$ cat src/rtl/block_c_rr_merge.sv
// block_c_rr_merge: NUM_CH ready/valid inputs, each buffered in a DEPTH-entry FIFO, merged
// round-robin into one registered, channel-tagged output. Macro BLOCKC_MERGE_STATS_EN adds out_xfer_cnt.

module block_c_rr_merge_fifo #(
    parameter int DATA_W = 32,
    parameter int DEPTH  = 4
) (
    input  logic              clk,
    input  logic              rst_n,
    input  logic              i_vld,
    input  logic [DATA_W-1:0] i_data,
    input  logic              i_pop,
    output logic              o_rdy,
    output logic              o_nempty,
    output logic [DATA_W-1:0] o_data
);
    localparam int AW = $clog2(DEPTH);
    localparam int PW = AW + 1;

    logic [PW-1:0]     r_wr;
    logic [PW-1:0]     r_rd;
    logic [PW-1:0]     w_cnt;
    logic              w_push;
    logic              w_pop;
    logic [DATA_W-1:0] r_mem [DEPTH];

    // Ready comes only from registered pointers, so a pop this cycle cannot reopen a full FIFO
    assign w_cnt    = r_wr - r_rd;
    assign o_rdy    = (w_cnt != PW'(DEPTH));
    assign o_nempty = (w_cnt != '0);
    assign w_push   = i_vld & o_rdy;
    assign w_pop    = i_pop & o_nempty;
    assign o_data   = r_mem[r_rd[AW-1:0]];

    always_ff @(posedge clk or negedge rst_n) begin
        if (!rst_n) begin
            r_wr <= '0;
            r_rd <= '0;
        end else begin
            if (w_push) r_wr <= r_wr + PW'(1);
            if (w_pop)  r_rd <= r_rd + PW'(1);
        end
    end

    // Storage needs no reset: entries outside [rd, wr) are never read
    always_ff @(posedge clk) begin
        if (w_push) r_mem[r_wr[AW-1:0]] <= i_data;
    end
endmodule

module block_c_rr_merge #(
    parameter int DATA_W = 32,
    parameter int NUM_CH = 4,
    parameter int DEPTH  = 4
) (
    input  logic                       clk,
    input  logic                       rst_n,
    input  logic [NUM_CH-1:0]          in_vld,
    output logic [NUM_CH-1:0]          in_rdy,
    input  logic [NUM_CH*DATA_W-1:0]   in_data,
    output logic                       out_vld,
    input  logic                       out_rdy,
    output logic [DATA_W-1:0]          out_data,
    output logic [$clog2(NUM_CH)-1:0]  out_ch
`ifdef BLOCKC_MERGE_STATS_EN
    ,
    output logic [15:0]                out_xfer_cnt
`endif
);
    localparam int CW = $clog2(NUM_CH);

    logic [NUM_CH-1:0]             w_nempty;
    logic [NUM_CH-1:0]             w_pop;
    logic [NUM_CH-1:0][DATA_W-1:0] w_fdata;
    logic [CW-1:0]                 w_gnt;
    logic [CW-1:0]                 w_gnt_nxt;
    logic                          w_found;
    logic                          w_load;
    int                            w_idx;

    logic                          r_out_vld;
    logic [DATA_W-1:0]             r_out_data;
    logic [CW-1:0]                 r_out_ch;
    logic [CW-1:0]                 r_rr_ptr;

    for (genvar g = 0; g < NUM_CH; g++) begin : g_ch
        block_c_rr_merge_fifo #(
            .DATA_W (DATA_W),
            .DEPTH  (DEPTH)
        ) u_fifo (
            .clk      (clk),
            .rst_n    (rst_n),
            .i_vld    (in_vld[g]),
            .i_data   (in_data[g*DATA_W +: DATA_W]),
            .i_pop    (w_pop[g]),
            .o_rdy    (in_rdy[g]),
            .o_nempty (w_nempty[g]),
            .o_data   (w_fdata[g])
        );
    end

    // First non-empty channel at or after rr_ptr, wrapping modulo NUM_CH
    always_comb begin
        w_gnt   = '0;
        w_found = 1'b0;
        w_idx   = 0;
        for (int i = 0; i < NUM_CH; i++) begin
            w_idx = int'(r_rr_ptr) + i;
            if (w_idx >= NUM_CH) w_idx = w_idx - NUM_CH;
            if (!w_found && w_nempty[w_idx]) begin
                w_found = 1'b1;
                w_gnt   = CW'(w_idx);
            end
        end
    end

    assign w_load    = !r_out_vld | out_rdy;
    assign w_gnt_nxt = (w_gnt == CW'(NUM_CH - 1)) ? '0 : w_gnt + CW'(1);

    always_comb begin
        w_pop = '0;
        if (w_load && w_found) w_pop[w_gnt] = 1'b1;
    end

    always_ff @(posedge clk or negedge rst_n) begin
        if (!rst_n) begin
            r_out_vld  <= 1'b0;
            r_out_data <= '0;
            r_out_ch   <= '0;
            r_rr_ptr   <= '0;
        end else if (w_load) begin
            r_out_vld <= w_found;
            if (w_found) begin
                r_out_data <= w_fdata[w_gnt];
                r_out_ch   <= w_gnt;
                r_rr_ptr   <= w_gnt_nxt;
            end
        end
    end

    assign out_vld  = r_out_vld;
    assign out_data = r_out_data;
    assign out_ch   = r_out_ch;

`ifdef BLOCKC_MERGE_STATS_EN
    logic [15:0] r_xfer_cnt;

    always_ff @(posedge clk or negedge rst_n) begin
        if (!rst_n)
            r_xfer_cnt <= '0;
        else if (r_out_vld && out_rdy && r_xfer_cnt != 16'hFFFF)
            r_xfer_cnt <= r_xfer_cnt + 16'd1;
    end

    assign out_xfer_cnt = r_xfer_cnt;
`endif
endmodule

$ cat config.mk
export PLATFORM = asap7
export DESIGN_NAME = block_c_rr_merge
export DESIGN_NICKNAME = d
export VERILOG_FILES = /design/src/rtl/block_c_rr_merge.sv
export SDC_FILE = /design/constraint.sdc
export NUM_CORES = 1
export LEC_CHECK = 0
export BUFFER_PORTS_ARGS = -buffer_cell BUFx3_ASAP7_75t_R
export CORE_MARGIN = 1
export CORE_UTILIZATION = 44
export CORNER = TC
export DETAILED_ROUTE_END_ITERATION = 6
export PLACE_DENSITY = 0.63
export SYNTH_ARGS = -nofsm -noshare
export SYNTH_HDL_FRONTEND = slang
export SYNTH_HIERARCHICAL = 1
export SYNTH_MINIMUM_KEEP_SIZE = 0
export SYNTH_SLANG_ARGS = --single-unit
$ cat constraint.sdc
# times in ps, capacitances in fF
create_clock -name clk -period 1135 [get_ports clk]
set_input_delay 113.5 -clock clk [delete_from_list [all_inputs] [get_ports clk]]
set_output_delay 113.5 -clock clk [all_outputs]
set_load 1 [all_outputs]
# Yosys cells after proc, flatten, opt, wreduce, memory -nomap -nowiden
# Memory sizes are Yosys's and may differ from the RTL's.
# Cells that the tools add are included.
totals:
  register_bits: 61
  rom_bits: 0
  ramBits: 512
  latch_bits: 0
  mem_count: 4
  input_bits: 135
  output_inout_bits: 39
  wordCells: 112
op_classes:
  mul: 0
  mux: 38
  reduce_logical: 14
  n_eq_ne: 5
  n_lt_le_gt_ge: 10
  shifts: 0
  n_addsub: 20
  div: 0
  bitwise: 9
memory_table:
  columns: ["memory", "words", "width", "read_ports", "rd_clocked_by_memory_dff", "wr", "line", "text"]
  rows:
  - ["g_ch[0].u_fifo.r_mem", 4, 32, 1, 0, 1, "25", "logic [DATA_W-1:0] r_mem [DEPTH];"]
  - ["g_ch[1].u_fifo.r_mem", 4, 32, 1, 0, 1, "25", null]
  - ["g_ch[2].u_fifo.r_mem", 4, 32, 1, 0, 1, "25", null]
  - ["g_ch[3].u_fifo.r_mem", 4, 32, 1, 0, 1, "25", null]
ops:
  columns: ["cell", "count"]
  rows:
  - ["$mux 32", 5]
  - ["$lt 32x4->1 const B", 4]
  - ["$bmux 32 s2", 1]
  - ["$add 3x1->3 const B", 8]
  - ["$mux 1", 21]
  - ["$ne 3x3->1 const B", 4]
  - ["$reduce_bool 3->1", 4]
  - ["$sub 3x3->3", 4]
  - ["$sub 3x3->4 const B", 3]
  - ["$mux 2", 5]
  - ["$ge 3x3->1 const B", 3]
  - ["$and 1x1->1", 8]
  - ["$bmux 1 s2", 4]
  - ["$add 2x2->3 const B", 2]
  - ["$logic_and 1x1->1", 5]
  - ["$logic_not 1->1", 4]
  - ["$mux 4", 1]
  - ["$sub 2x3->4 const B", 1]
  - ["$add 2x1->3 const B", 1]
  - ["$ge 2x3->1 const B", 1]
  - ["$lt 2x3->1 const B", 1]
  - ["$add 2x1->2 const B", 1]
  - ["$demux 1 s2", 1]
  - ["$eq 2x2->1 const B", 1]
  - ["3 further kinds", 3]

# Logic depth before layout (Yosys ltp)
# Gate-level depths: netlist of the first run.
logic_depth:
  word_depth: 21
  mapped_depth: 12
  ltp_nobuf: 8

# By module
# The synthesis of the first run kept the hierarchy.
modules_own_cells:
  columns: ["module", "instances", "cells_per_inst", "area_each_um2", "seq_area_each_um2"]
  rows:
  - ["block_c_rr_merge_fifo at g_ch[0].u_fifo ...", 3, 745, 92.364, 39.599]
  - ["block_c_rr_merge_fifo at g_ch[3].u_fifo", 1, 745, 92.102, 39.599]
  - ["block_c_rr_merge", 1, 285, 38.943, 14.026]

# Least setup slack after synthesis of the first run
# No wires, ideal clock.
synth_timing:
  kind: "flip-flop to flip-flop"
  start: "reg g_ch[3].u_fifo.r_wr[0]"
  end: "reg g_ch[2].u_fifo.r_rd[2]"
  setup_time_ps: 18.9
  arrival_ps: 396.4
  synth_period_minus_slack_ps: 415.3
  required_time_ps: 1116.1
  stages_incl_launch_ff: 13
  setup_slack_ps: 719.7
  n_path_buf: 4
  cell_sequence: "DFFASRHQNx1 > BUFx4f > XOR2x1 > OR3x1 > BUFx2 > OR4x1 > OA21x2 > OA211x2 > BUFx6f > AND2x4 > BUFx3 > AND4x1 > XNOR2x2"
synth_via:
  elab_chain_cells: 21
  elab_cells_between_ends: 36
  classes_between: "add/sub (1); order compare (2); mux (23); bitwise (1); reduce/logical (9)"
synth_rtl:
  columns: ["element", "line", "text"]
  rows:
  - ["from (decl)", "20", "logic [PW-1:0] r_wr;"]
  - ["from (signal assigned)", "40", "if (w_push) r_wr <= r_wr + PW'(1);"]
  - ["$sub 3x3->3 *", "28", "assign w_cnt = r_wr - r_rd;"]
  - ["$reduce_bool 3->1 *", "30", "assign o_nempty = (w_cnt != '0);"]
  - ["named net w_nempty[3]", "72", "logic [NUM_CH-1:0] w_nempty;"]
  - ["$bmux 1 s2", "110", "if (!w_found && w_nempty[w_idx]) begin"]
  - ["$mux 1 (not written as such) (2 in series)", "110", null]
  - ["$mux 1", "110", null]
  - ["$logic_not 1->1", "110", null]
  - ["$logic_and 1x1->1", "110", null]
  - ["[6 not listed]", null, null]
  - ["$mux 2", "110", null]
  - ["$lt 2x3->1 (not written as such) / $ge 2x1->1 (equally long branches)", "122", "if (w_load && w_found) w_pop[w_gnt] = 1'b1;"]
  - ["$logic_and 1x1->1 (not written as such)", "122", null]
  - ["$mux 1 (not written as such)", "122", null]
  - ["$demux 1 s2", "122", null]
  - ["$mux 4 *", "122", null]
  - ["named net w_pop[2]", "73", "logic [NUM_CH-1:0] w_pop;"]
  - ["$and 1x1->1 *", "32", "assign w_pop = i_pop & o_nempty;"]
  - ["to (signal assigned)", "41", "if (w_pop) r_rd <= r_rd + PW'(1);"]
  - ["to (decl)", "21", "logic [PW-1:0] r_rd;"]
# Mark *: on every way through the listed nets, which the timed path passes. The rest lies on a longest branch. The select of a mux whose other input is x is not followed.
# A chain may end at the register's enable or synchronous reset.

# Final worst setup path of the first run
layout_timing:
  start: "reg g_ch[3].u_fifo.r_rd[1]"
  end: "reg g_ch[0].u_fifo.r_rd[2]"
layout_via:
  elab_chain_cells: 21
  elab_cells_between_ends: 36
  classes_between: "add/sub (1); order compare (2); mux (23); bitwise (1); reduce/logical (9)"
layout_rtl:
  columns: ["element", "line"]
  rows:
  - ["from (decl)", "21"]
  - ["from (signal assigned)", "41"]
  - ["$sub 3x3->3 *", "28"]
  - ["$reduce_bool 3->1 *", "30"]
  - ["named net w_nempty[3]", "72"]
  - ["$bmux 1 s2", "110"]
  - ["$mux 1 (not written as such) (2 in series)", "110"]
  - ["$mux 1", "110"]
  - ["$logic_not 1->1", "110"]
  - ["$logic_and 1x1->1", "110"]
  - ["[6 not listed]", null]
  - ["$mux 2", "110"]
  - ["$lt 2x3->1 (not written as such) / $ge 2x1->1 (equally long branches)", "122"]
  - ["$logic_and 1x1->1 (not written as such)", "122"]
  - ["$mux 1 (not written as such)", "122"]
  - ["$demux 1 s2", "122"]
  - ["$mux 4 *", "122"]
  - ["named net w_pop[0]", "73"]
  - ["$and 1x1->1 *", "32"]
  - ["to (signal assigned)", "41"]
  - ["to (decl)", "21"]
# Marked as above.

==> results of run 1 <==
==> area by class of cell <==
type	instances	area, um2	area share
sequential	573	172.4	0.4028
timing repair buffer	198	17.55	0.04101
tap	281	8.194	0.01914
inverter	447	19.55	0.04568
multi-input combinational	1971	193.9	0.4530
clock inverter	9	0.7582	0.001771
clock buffer	48	12.96	0.03028
tie	61	2.668	0.006234
==> per-stage QoR <==
stage	worst slack, ps	util	total power (uW)	cells
global route	510.4	0.4656	3828	3588
finish	526.8	0.4656	3714	3588
CTS	540.7	0.4656	3708	3588
floorplan	719.7	-	3017	3321
detailed placement	549.9	0.4506	3262	3531
global placement	557.7	0.4506	3235	3531
==> critical path: cells and delay by family (launching register included) <==
family | cells | cell delay [ps]
compound gates | 2 | 186
xor+xnor | 2 | 87
buf+inv | 2 | 75
flops | 1 | 62
simple gates | 3 | 136
==> kinds of logic (layout without fill, tap and decap cells) <==
| family | count (synthesis) | in the layout | synth area share |
|---|---|---|---|
| AOI/OAI and AO/OA | 1074 | 1074 | 0.2734 |
| xor gates and xnor gates | 41 | 41 | 0.01640 |
| buffers and inverters | 716 | 702 | 0.1019 |
| DFF | 573 | 573 | 0.4225 |
| other | 5 | 61 | 0.0005358 |
| and+or+nand+nor | 856 | 856 | 0.1854 |
==> path summary, 6_finish.rpt <==
| check | start | to | slack, ps | cells past startpoint |
|---|---|---|---|---|
| max | g_ch[3].u_fifo/r_rd[1]$_DFFE_PN0P_ | g_ch[0].u_fifo/r_rd[2]$_DFFE_PN0P_ | 527 | 9 |
| min | in_data[19] | g_ch[0].u_fifo/r_mem[0][19]$_DFFE_PP_ | 29 | 2 |
| max reg2reg | g_ch[3].u_fifo/r_rd[1]$_DFFE_PN0P_ | g_ch[0].u_fifo/r_rd[2]$_DFFE_PN0P_ | 527 | 9 |
| min reg2reg | g_ch[1].u_fifo/r_mem[2][6]$_DFFE_PP_ | g_ch[1].u_fifo/r_mem[2][6]$_DFFE_PP_ | 65 | 2 |
| max in group asynchronous | rst_n | out_vld$_DFFE_PN0P_ | 1035 | 1 |
| min in group asynchronous | rst_n | g_ch[1].u_fifo/r_wr[2]$_DFFE_PN0P_ | 30 | 1 |
==> metal layers <==
layer  global-route usage  vias up
M1                      -    10860
M2                 0.2758    16180
M3                 0.2294     1947
M4                0.02903      227
M5                0.02185        2
M6                      0        2
M7                      0        -
==> where the power goes <==
| part | switching, uW | total, uW | internal [uW] |
|---|---|---|---|
| Sequential | 160 | 1280 | 1120 |
| Clock | 214 | 458 | 244 |
| Combinational | 1020 | 1970 | 955 |
| Total | 1390 | 3710 | 2320 |
==> flip-flops by register name, indices dropped and copies added, names as in the netlist <==
register,cells
g_ch.u_fifo/r_mem,512
out_data,32
g_ch.u_fifo/r_rd,12
g_ch.u_fifo/r_wr,12
out_ch,2
r_rr_ptr,2
out_vld,1
==> cells in the mapped netlist (26+ instances only) <==
cell type    instances
AND2x2              26
DFFHQNx1           512
INVx1              447
BUFx2              189
AND3x1             394
AO21x2             248
BUFx4f              31
XNOR2x2             29
OA21x2             259
AO21x1             310
BUFx3               43
OA211x2            178
NAND2x1            406
DFFASRHQNx1         61
==> results.cfg, run 1 <==
[outcome]
outcome = finished, violations left
violations = slew limit

[synthesis]
netlist_instances = 3265
yosysTopAreaCellShare = 0.3658
synthFlopType = DFFHQNx1
ys_warn_count = 36
yosysTopAreaCell = DFFHQNx1
yosysSeqAreaShare = 0.4225
ys_async_sr_fraction = 0.1065
synth_cell_type_count = 36
avgSynthCellArea_um2 = 0.1250
yosys-top-cells-area = DFFHQNx1, NAND2x1, AND3x1
synth_area_um2 = 408.1
synth_seq_cells = 573

[floorplanning]
die_area_mm2 = 0.001053
placeableCoreArea_um2 = 919.4
rows = 112
fp.dieW_um = 32.46
chipHeight_um = 32.46
io_pins = 174
start_util = 0.4439

[route]
route.m4.wl_mm = 1.212
drc_errors = 0
wl_m2_mm = 3.880
drt_first_pass_iters = 4
drt-total-wl_mm = 10.35
num_vias = 29220
viasPerCell = 8.143
postRouteAntennaNets = 0
top_layer = M7
drtIter0Drc = 799
routedWlPerCell_um = 2.884
wl_m3_mm = 4.900

[clock_tree]
cts_buffers = 31
postCtsHoldBufs = 0
cts_setup_buffers = 0
cts_tree = done
cts-root-buf = BUFx8
cts_sinks = 573
clockBufferDepth = 3
h-tree-depth = 1
clk_pin_slew_worst_paths_ps = 18
ctsResizeCount = 0
worstSkewPairLatency_ps = 108

[sta]
final-hold-violation-count = 0
period_share = 0.5358
tns_ps = 0
maxSlewViolCount = 50
setup_viol = 0
timing.slew.headroom = -0.07870
holdWs_ps = 28.84
finalCriticalPeriod_ps = 608.2
finalClockSkew_ps = 14.41
max_freq_ghz = 1.644
rsz0062_at_grt = false
worstMarginPinSlew_ps = 345.2

[cells_and_area]
most-common-layout-cells = DFFHQNx1, INVx1, NAND2x1
nets = 3418
fillers = 4582
drive_above_1_share = 0.3103
area_growth_syn_to_layout_pct = 4.873
final_cell_area_um2 = 428.0
layout_commonest_cell = DFFHQNx1
diodes = 0

[global_routing]
grt-ovfl-total = 0
grt_pass1_vias = 25630
grt_max_degree = 133
grtUsageTotal = 0.1141
grt_pass1_wl_mm = 15.06

[placed_design]
gp_congestion = 0.5821
numPortBuffers = 173
hpwl_mm = 6.657
dpl_cell_area_um2 = 414.3

[power_and_ir_drop]
worst_ir_drop_vdd_mv = 3.214
pwr_density_cell_mw_per_mm2 = 8678
leakage_uw = 0.3495

[job]
drv_cap = 0

[critical_path]
path_max_fanout = 132
cp.required_ps = 1216
cp-start-kind = flop
path_cells = BUFx6f > XOR2x1 > OR3x1 > INVx1 > AO21x1 > OA211x2 > AND2x2 > AND4x1 > XNOR2x2
cp_slowest_cell = AO21x1
critPathKind = reg2reg
slowest_delay_ps = 104
worstPathArrival_ps = 689
cp-end-kind = flop

[worst_hold_path]
hp-class = in2reg
(Power assumes the default switching activity.)
==> run 2, diff against run 1 <==
--- a/config.mk
+++ b/config.mk
@@ -10,7 +10,7 @@
 export CORE_UTILIZATION = 44
 export CORNER = TC
 export DETAILED_ROUTE_END_ITERATION = 6
-export PLACE_DENSITY = 0.63
+export PLACE_DENSITY = 0.65
 export SYNTH_ARGS = -nofsm -noshare
 export SYNTH_HDL_FRONTEND = slang
 export SYNTH_HIERARCHICAL = 1
==> constraint.sdc (replaced) <==
# times in ps, capacitances in fF
create_clock -name clk -period 530 [get_ports clk]
set_input_delay 53 -clock clk [delete_from_list [all_inputs] [get_ports clk]]
set_output_delay 53 -clock clk [all_outputs]
set_load 1 [all_outputs]
==> results.cfg, run 2 (synthesis gave the netlist of run 1 again) <==
[placed_design]
gp_congestion = 0.5873
numPortBuffers = 173
place_inst = 3554
hpwl_mm = 6.398
dpl_cell_area_um2 = 417.0
post-place-ws_ps = 68.96

[route]
postRouteAntennaNets = 0
drt-total-wl_mm = 10.34
viasPerCell = 7.826
route.m4.wl_mm = 1.262
drc_errors = 0
routedWlPerCell_um = 2.670
drt_first_pass_iters = 4
drtIter0Drc = 616
wl_m2_mm = 3.985
num_vias = 30300
wl_m3_mm = 4.876

[worst_hold_path]
hold_end = g_ch[1].u_fifo/r_mem[0][22]$_DFFE_PP_
holdCritStartpoint = in_data[54]
hold_depth = 3
hp-class = in2reg

[sta]
timing.slew.headroom = -0.2902
final-hold-violation-count = 0
rsz0062_at_grt = false
setup_viol = 0
setup_slack_ps = 49.24
max_freq_ghz = 2.080
worstMarginPinSlew_ps = 412.9
period_share = 0.9071
maxSlewViolCount = 78
finalClockSkew_ps = 10.51
finalCriticalPeriod_ps = 480.8
tns_ps = 0

[critical_path]
r2r_cells = 8
timing.rr.start = g_ch[1].u_fifo/r_wr[0]$_DFFE_PN0P_
worstPathArrival_ps = 562
r2r_slack_ps = 49
cp-start-kind = flop
critPathKind = reg2reg
cp.required_ps = 612
cp-end-kind = flop
path_max_fanout = 28
r2r_end = out_data[22]$_DFFE_PN0P_

[floorplanning]
start_util = 0.4439
die_area_mm2 = 0.001053
io_pins = 174
chipHeight_um = 32.46
rows = 112
placeableCoreArea_um2 = 919.4
fp.dieW_um = 32.46

[cells_and_area]
drive_above_1_share = 0.3645
stdcell_count = 3872
most-common-layout-cells = DFFHQNx1, INVx1, NAND2x1
nets = 3703
fin_util = 0.4897
layout_commonest_cell = DFFHQNx1
diodes = 0
largest_reg_flops = 512
final_cell_area_um2 = 450.2
fillers = 4862
area_growth_syn_to_layout_pct = 10.32

[outcome]
violations = slew limit
outcome = finished, violations left

[clock_tree]
h-tree-depth = 2
worstSkewPairLatency_ps = 95
cts_buffers = 34
cts_sinks = 573
clockBufferDepth = 3
cts_tree = done
clk_pin_slew_worst_paths_ps = 17
cts-root-buf = BUFx8
cts_setup_buffers = 0

[power_and_ir_drop]
worst_ir_drop_vdd_mv = 5.966
pwr_density_cell_mw_per_mm2 = 17880
leakage_uw = 0.3732

[global_routing]
grt_max_degree = 132
grt_pass1_wl_mm = 15.06
grtUsageTotal = 0.1147
grt-ovfl-total = 0
grt_pass1_vias = 25540

[job]
drv_cap = 0
-- run 2: how the worst max path moves through the flow --
stage                                                  start                                 end  slack, ps  depth (start not counted)
after floorplan           g_ch[3].u_fifo/r_wr[0]$_DFFE_PN0P_  g_ch[2].u_fifo/r_rd[2]$_DFFE_PN0P_        115                         12
after global routing      g_ch[1].u_fifo/r_wr[0]$_DFFE_PN0P_            out_data[22]$_DFFE_PN0P_         44                          8
after detailed placement  g_ch[1].u_fifo/r_wr[0]$_DFFE_PN0P_  g_ch[1].u_fifo/r_rd[2]$_DFFE_PN0P_         69                          8
after global placement    g_ch[1].u_fifo/r_wr[0]$_DFFE_PN0P_  g_ch[1].u_fifo/r_rd[2]$_DFFE_PN0P_         75                          8
final                     g_ch[1].u_fifo/r_wr[0]$_DFFE_PN0P_            out_data[22]$_DFFE_PN0P_         49                          8
after CTS                 g_ch[1].u_fifo/r_wr[0]$_DFFE_PN0P_            out_data[17]$_DFFE_PN0P_         65                          8
-- run 2: area by class of cell --
type,count,area (um2),area share
well taps,281,8.194,0.01820
multi-input cells,1971,193.9,0.4307
clock buffers,53,13.87,0.03080
tie cells,61,2.668,0.005926
clock inverters,6,0.5395,0.001198
flip-flops and latches,573,172.4,0.3830
inverters,447,19.55,0.04342
repair buffers,480,39.09,0.08682
-- run 2: what timing repair did --
item | in CTS | in global routing
hold endpoints to repair | 578 | 4
hold buffers | 255 | 4
resized for setup | 0 | 0
-- run 2: per-layer routing --
layer  global-route usage  vias up  part of all wire
M1                      -    11430                 -
M2                 0.2886    16720              0.39
M3                 0.2278     1965              0.47
M4                0.02558      186              0.12
M5                0.01644        2             0.020
M6              0.0008301        0           0.00068
M7                      0        -                 0
-- run 2: where the power goes --
part | leakage (uW) | internal, uW | switching, uW | total, uW
registers | 0.128 | 2410 | 339 | 2750
logic | 0.224 | 2100 | 2180 | 4280
clock network | 0.0220 | 551 | 467 | 1020
total | 0.373 | 5060 | 2990 | 8050
-- run 2: worst max-delay path, cell delays in order (launching register included) --
cell and delay (ps):
DFFASRHQNx1 92, XOR2x1 41, OR3x1 55, INVx1 24, AO221x1 57, OAI21x1 53
BUFx3 58, AO21x1 33, AO222x2 41
-- run 2: metrics by stage --
stage	hold WS (ps)	total power [uW]
after floorplan	31.84	6459
after global placement	64.48	6977
after CTS	0.03642	8021
after global routing	0.1929	8285
after detailed placement	64.51	6994
final	5.674	8050
==> run 3, diff against run 2 <==
--- a/config.mk
+++ b/config.mk
@@ -5,6 +5,7 @@
 export SDC_FILE = /design/constraint.sdc
 export NUM_CORES = 1
 export LEC_CHECK = 0
+export ABC_AREA = 0
 export BUFFER_PORTS_ARGS = -buffer_cell BUFx3_ASAP7_75t_R
 export CORE_MARGIN = 1
 export CORE_UTILIZATION = 44
==> constraint.sdc (replaced) <==
# times in ps, capacitances in fF
create_clock -name clk -period 420 [get_ports clk]
set_input_delay 42 -clock clk [delete_from_list [all_inputs] [get_ports clk]]
set_output_delay 42 -clock clk [all_outputs]
set_load 1 [all_outputs]
==> results.cfg, run 3 (synthesis gave the netlist of run 1 again) <==
[critical_path]
cp-end-kind = flop
path_cells = BUFx10 > OA211x2 > AO21x1 > OA211x2 > AO21x1 > AO222x2
slowest_delay_ps = 89
cp.required_ps = 517
cp-startpoint = g_ch[2].u_fifo/r_rd[1]$_DFFE_PN0P_
r2r_cells = 6
r2r_slack_ps = -56
cp-start-kind = flop
cp_slowest_cell = OA211x2
path_max_fanout = 131
critPathKind = reg2reg
timing.rr.start = g_ch[2].u_fifo/r_rd[1]$_DFFE_PN0P_
r2r_end = out_data[8]$_DFFE_PN0P_
worstPathArrival_ps = 573

[cells_and_area]
diodes = 0
nets = 3914
largest_reg_flops = 512
drive_above_1_share = 0.4001
layout_commonest_cell = DFFHQNx1
most-common-layout-cells = DFFHQNx1, INVx1, BUFx2
area_growth_syn_to_layout_pct = 13.99

[route]
top_layer = M6
drt_first_pass_iters = 4
postRouteAntennaNets = 0
wl_m2_mm = 3.921
wl_m3_mm = 4.903
num_vias = 30680
drc_errors = 0
viasPerCell = 7.515
drtIter0Drc = 729
drt-total-wl_mm = 10.35
route.m4.wl_mm = 1.272
routedWlPerCell_um = 2.535

[power_and_ir_drop]
pwr-share-comb = 0.553
p_total_uw = 10370
seq_power_share = 0.332
clockPowerShare = 0.115
worst_ir_drop_vdd_mv = 10.84
pwr_density_cell_mw_per_mm2 = 22290
swShare = 0.3694
intPower_uw = 6538
leakage_uw = 0.3900
switchingPower_uw = 3830

[floorplanning]
start_util = 0.4439
placeableCoreArea_um2 = 919.4
rows = 112
fp.dieW_um = 32.46
die_area_mm2 = 0.001053
io_pins = 174
chipHeight_um = 32.46

[sta]
maxSlewViolCount = 91
timing.slew.headroom = -0.3933
rsz0062_at_grt = false
worstMarginPinSlew_ps = 445.8
final-hold-violation-count = 0
finalClockSkew_ps = 12.02
max_freq_ghz = 2.099
period_share = 1.134
setup_slack_ps = -56.33
finalCriticalPeriod_ps = 476.3
setup_viol = 10

[worst_hold_path]
hold_depth = 4
holdCritStartpoint = in_data[7]
hp-class = in2reg
hold_end = g_ch[0].u_fifo/r_mem[0][7]$_DFFE_PP_

[global_routing]
grt-ovfl-total = 0
grtUsageTotal = 0.1150
grt_max_degree = 132
grt_pass1_vias = 26820
grt_pass1_wl_mm = 15.27

[placed_design]
numPortBuffers = 173
post-place-ws_ps = 22.46
gp_congestion = 0.5904
hpwl_mm = 6.560

[clock_tree]
cts_sinks = 573
clk_pin_slew_worst_paths_ps = 18
clockBufferDepth = 3
cts_buffers = 31
cts_tree = done
cts-root-buf = BUFx8
h-tree-depth = 1
worstSkewPairLatency_ps = 106
cts_setup_buffers = 0

[outcome]
outcome = finished, violations left
violations = slew limit, setup timing

[job]
drv_cap = 0
==> run 3: changes by cell type in the layout (fill, tap and decap cells not counted), sizes merged <==
| cell | change |
|---|---|
| INV | +8 |
| BUF | +203 |
==> run 3: worst max-delay path by stage <==
stage / slack, ps / to / cells past startpoint
after floorplan: 5 / g_ch[2].u_fifo/r_rd[2]$_DFFE_PN0P_ / 12
after detailed placement: 22 / out_data[16]$_DFFE_PN0P_ / 8
final: -56 / out_data[8]$_DFFE_PN0P_ / 6
after global placement: 27 / out_data[16]$_DFFE_PN0P_ / 8
after global routing: 0.6 / in_rdy[1] / 5
after CTS: 5 / in_rdy[1] / 5
==> run 3: routing by layer <==
metal / GRT usage / vias to the layer above
M5: 0.01724 / 2
M4: 0.02236 / 172
M7: 0 / -
M2: 0.2886 / 16800
M3: 0.2312 / 1862
M6: 0 / 0
M1: - / 11850
==> run 3: final cells by class <==
cell class / count / area, um2
clock buffers: 42 / 11.91
tie cells: 61 / 2.668
flip-flops and latches: 573 / 172.4
multi-input cells: 1971 / 193.9
clock inverters: 14 / 1.035
well taps: 281 / 8.194
fillers: 4957 / 454.1
inverters: 447 / 19.55
repair buffers: 694 / 55.52
==> run 3: through the flow <==
step	hold slack, ps	TNS (ps)	std cells	cell area, um2	util
2_1_floorplan	20.84	0	3321	410.6	-
3_3_place_gp	64.53	0	3595	420.7	0.4576
3_5_place_dp	64.37	0	3595	420.7	0.4576
4_1_cts	0.008965	0	4081	465.0	0.5058
5_1_grt	0.1834	0	4083	465.2	0.5060
6_report	5.861	-277.5	4083	465.2	0.5060
==> run 3: worst max-delay path: cells and delay by family (launching register included) <==
kind            cells  cell delay (ps)
compound gates      5              224
flops               1               71
buf+inv             1               40
==> run 3: power by group through the flow <==
stage	clock (uW)	combinational, uW	sequential, uW
final	1200	5730	3440
after global placement	0	5400	3500
after CTS	1200	5690	3440
after floorplan	0	4700	3450
after global routing	1250	5960	3470
after detailed placement	0	5410	3500
==> run 3: timing repair <==
action	4_1_cts	5_1_grt
setup endpoints to repair	0	2
endpoints found under the hold margin	556	2
gates resized for setup	0	3
hold buffers	430	2
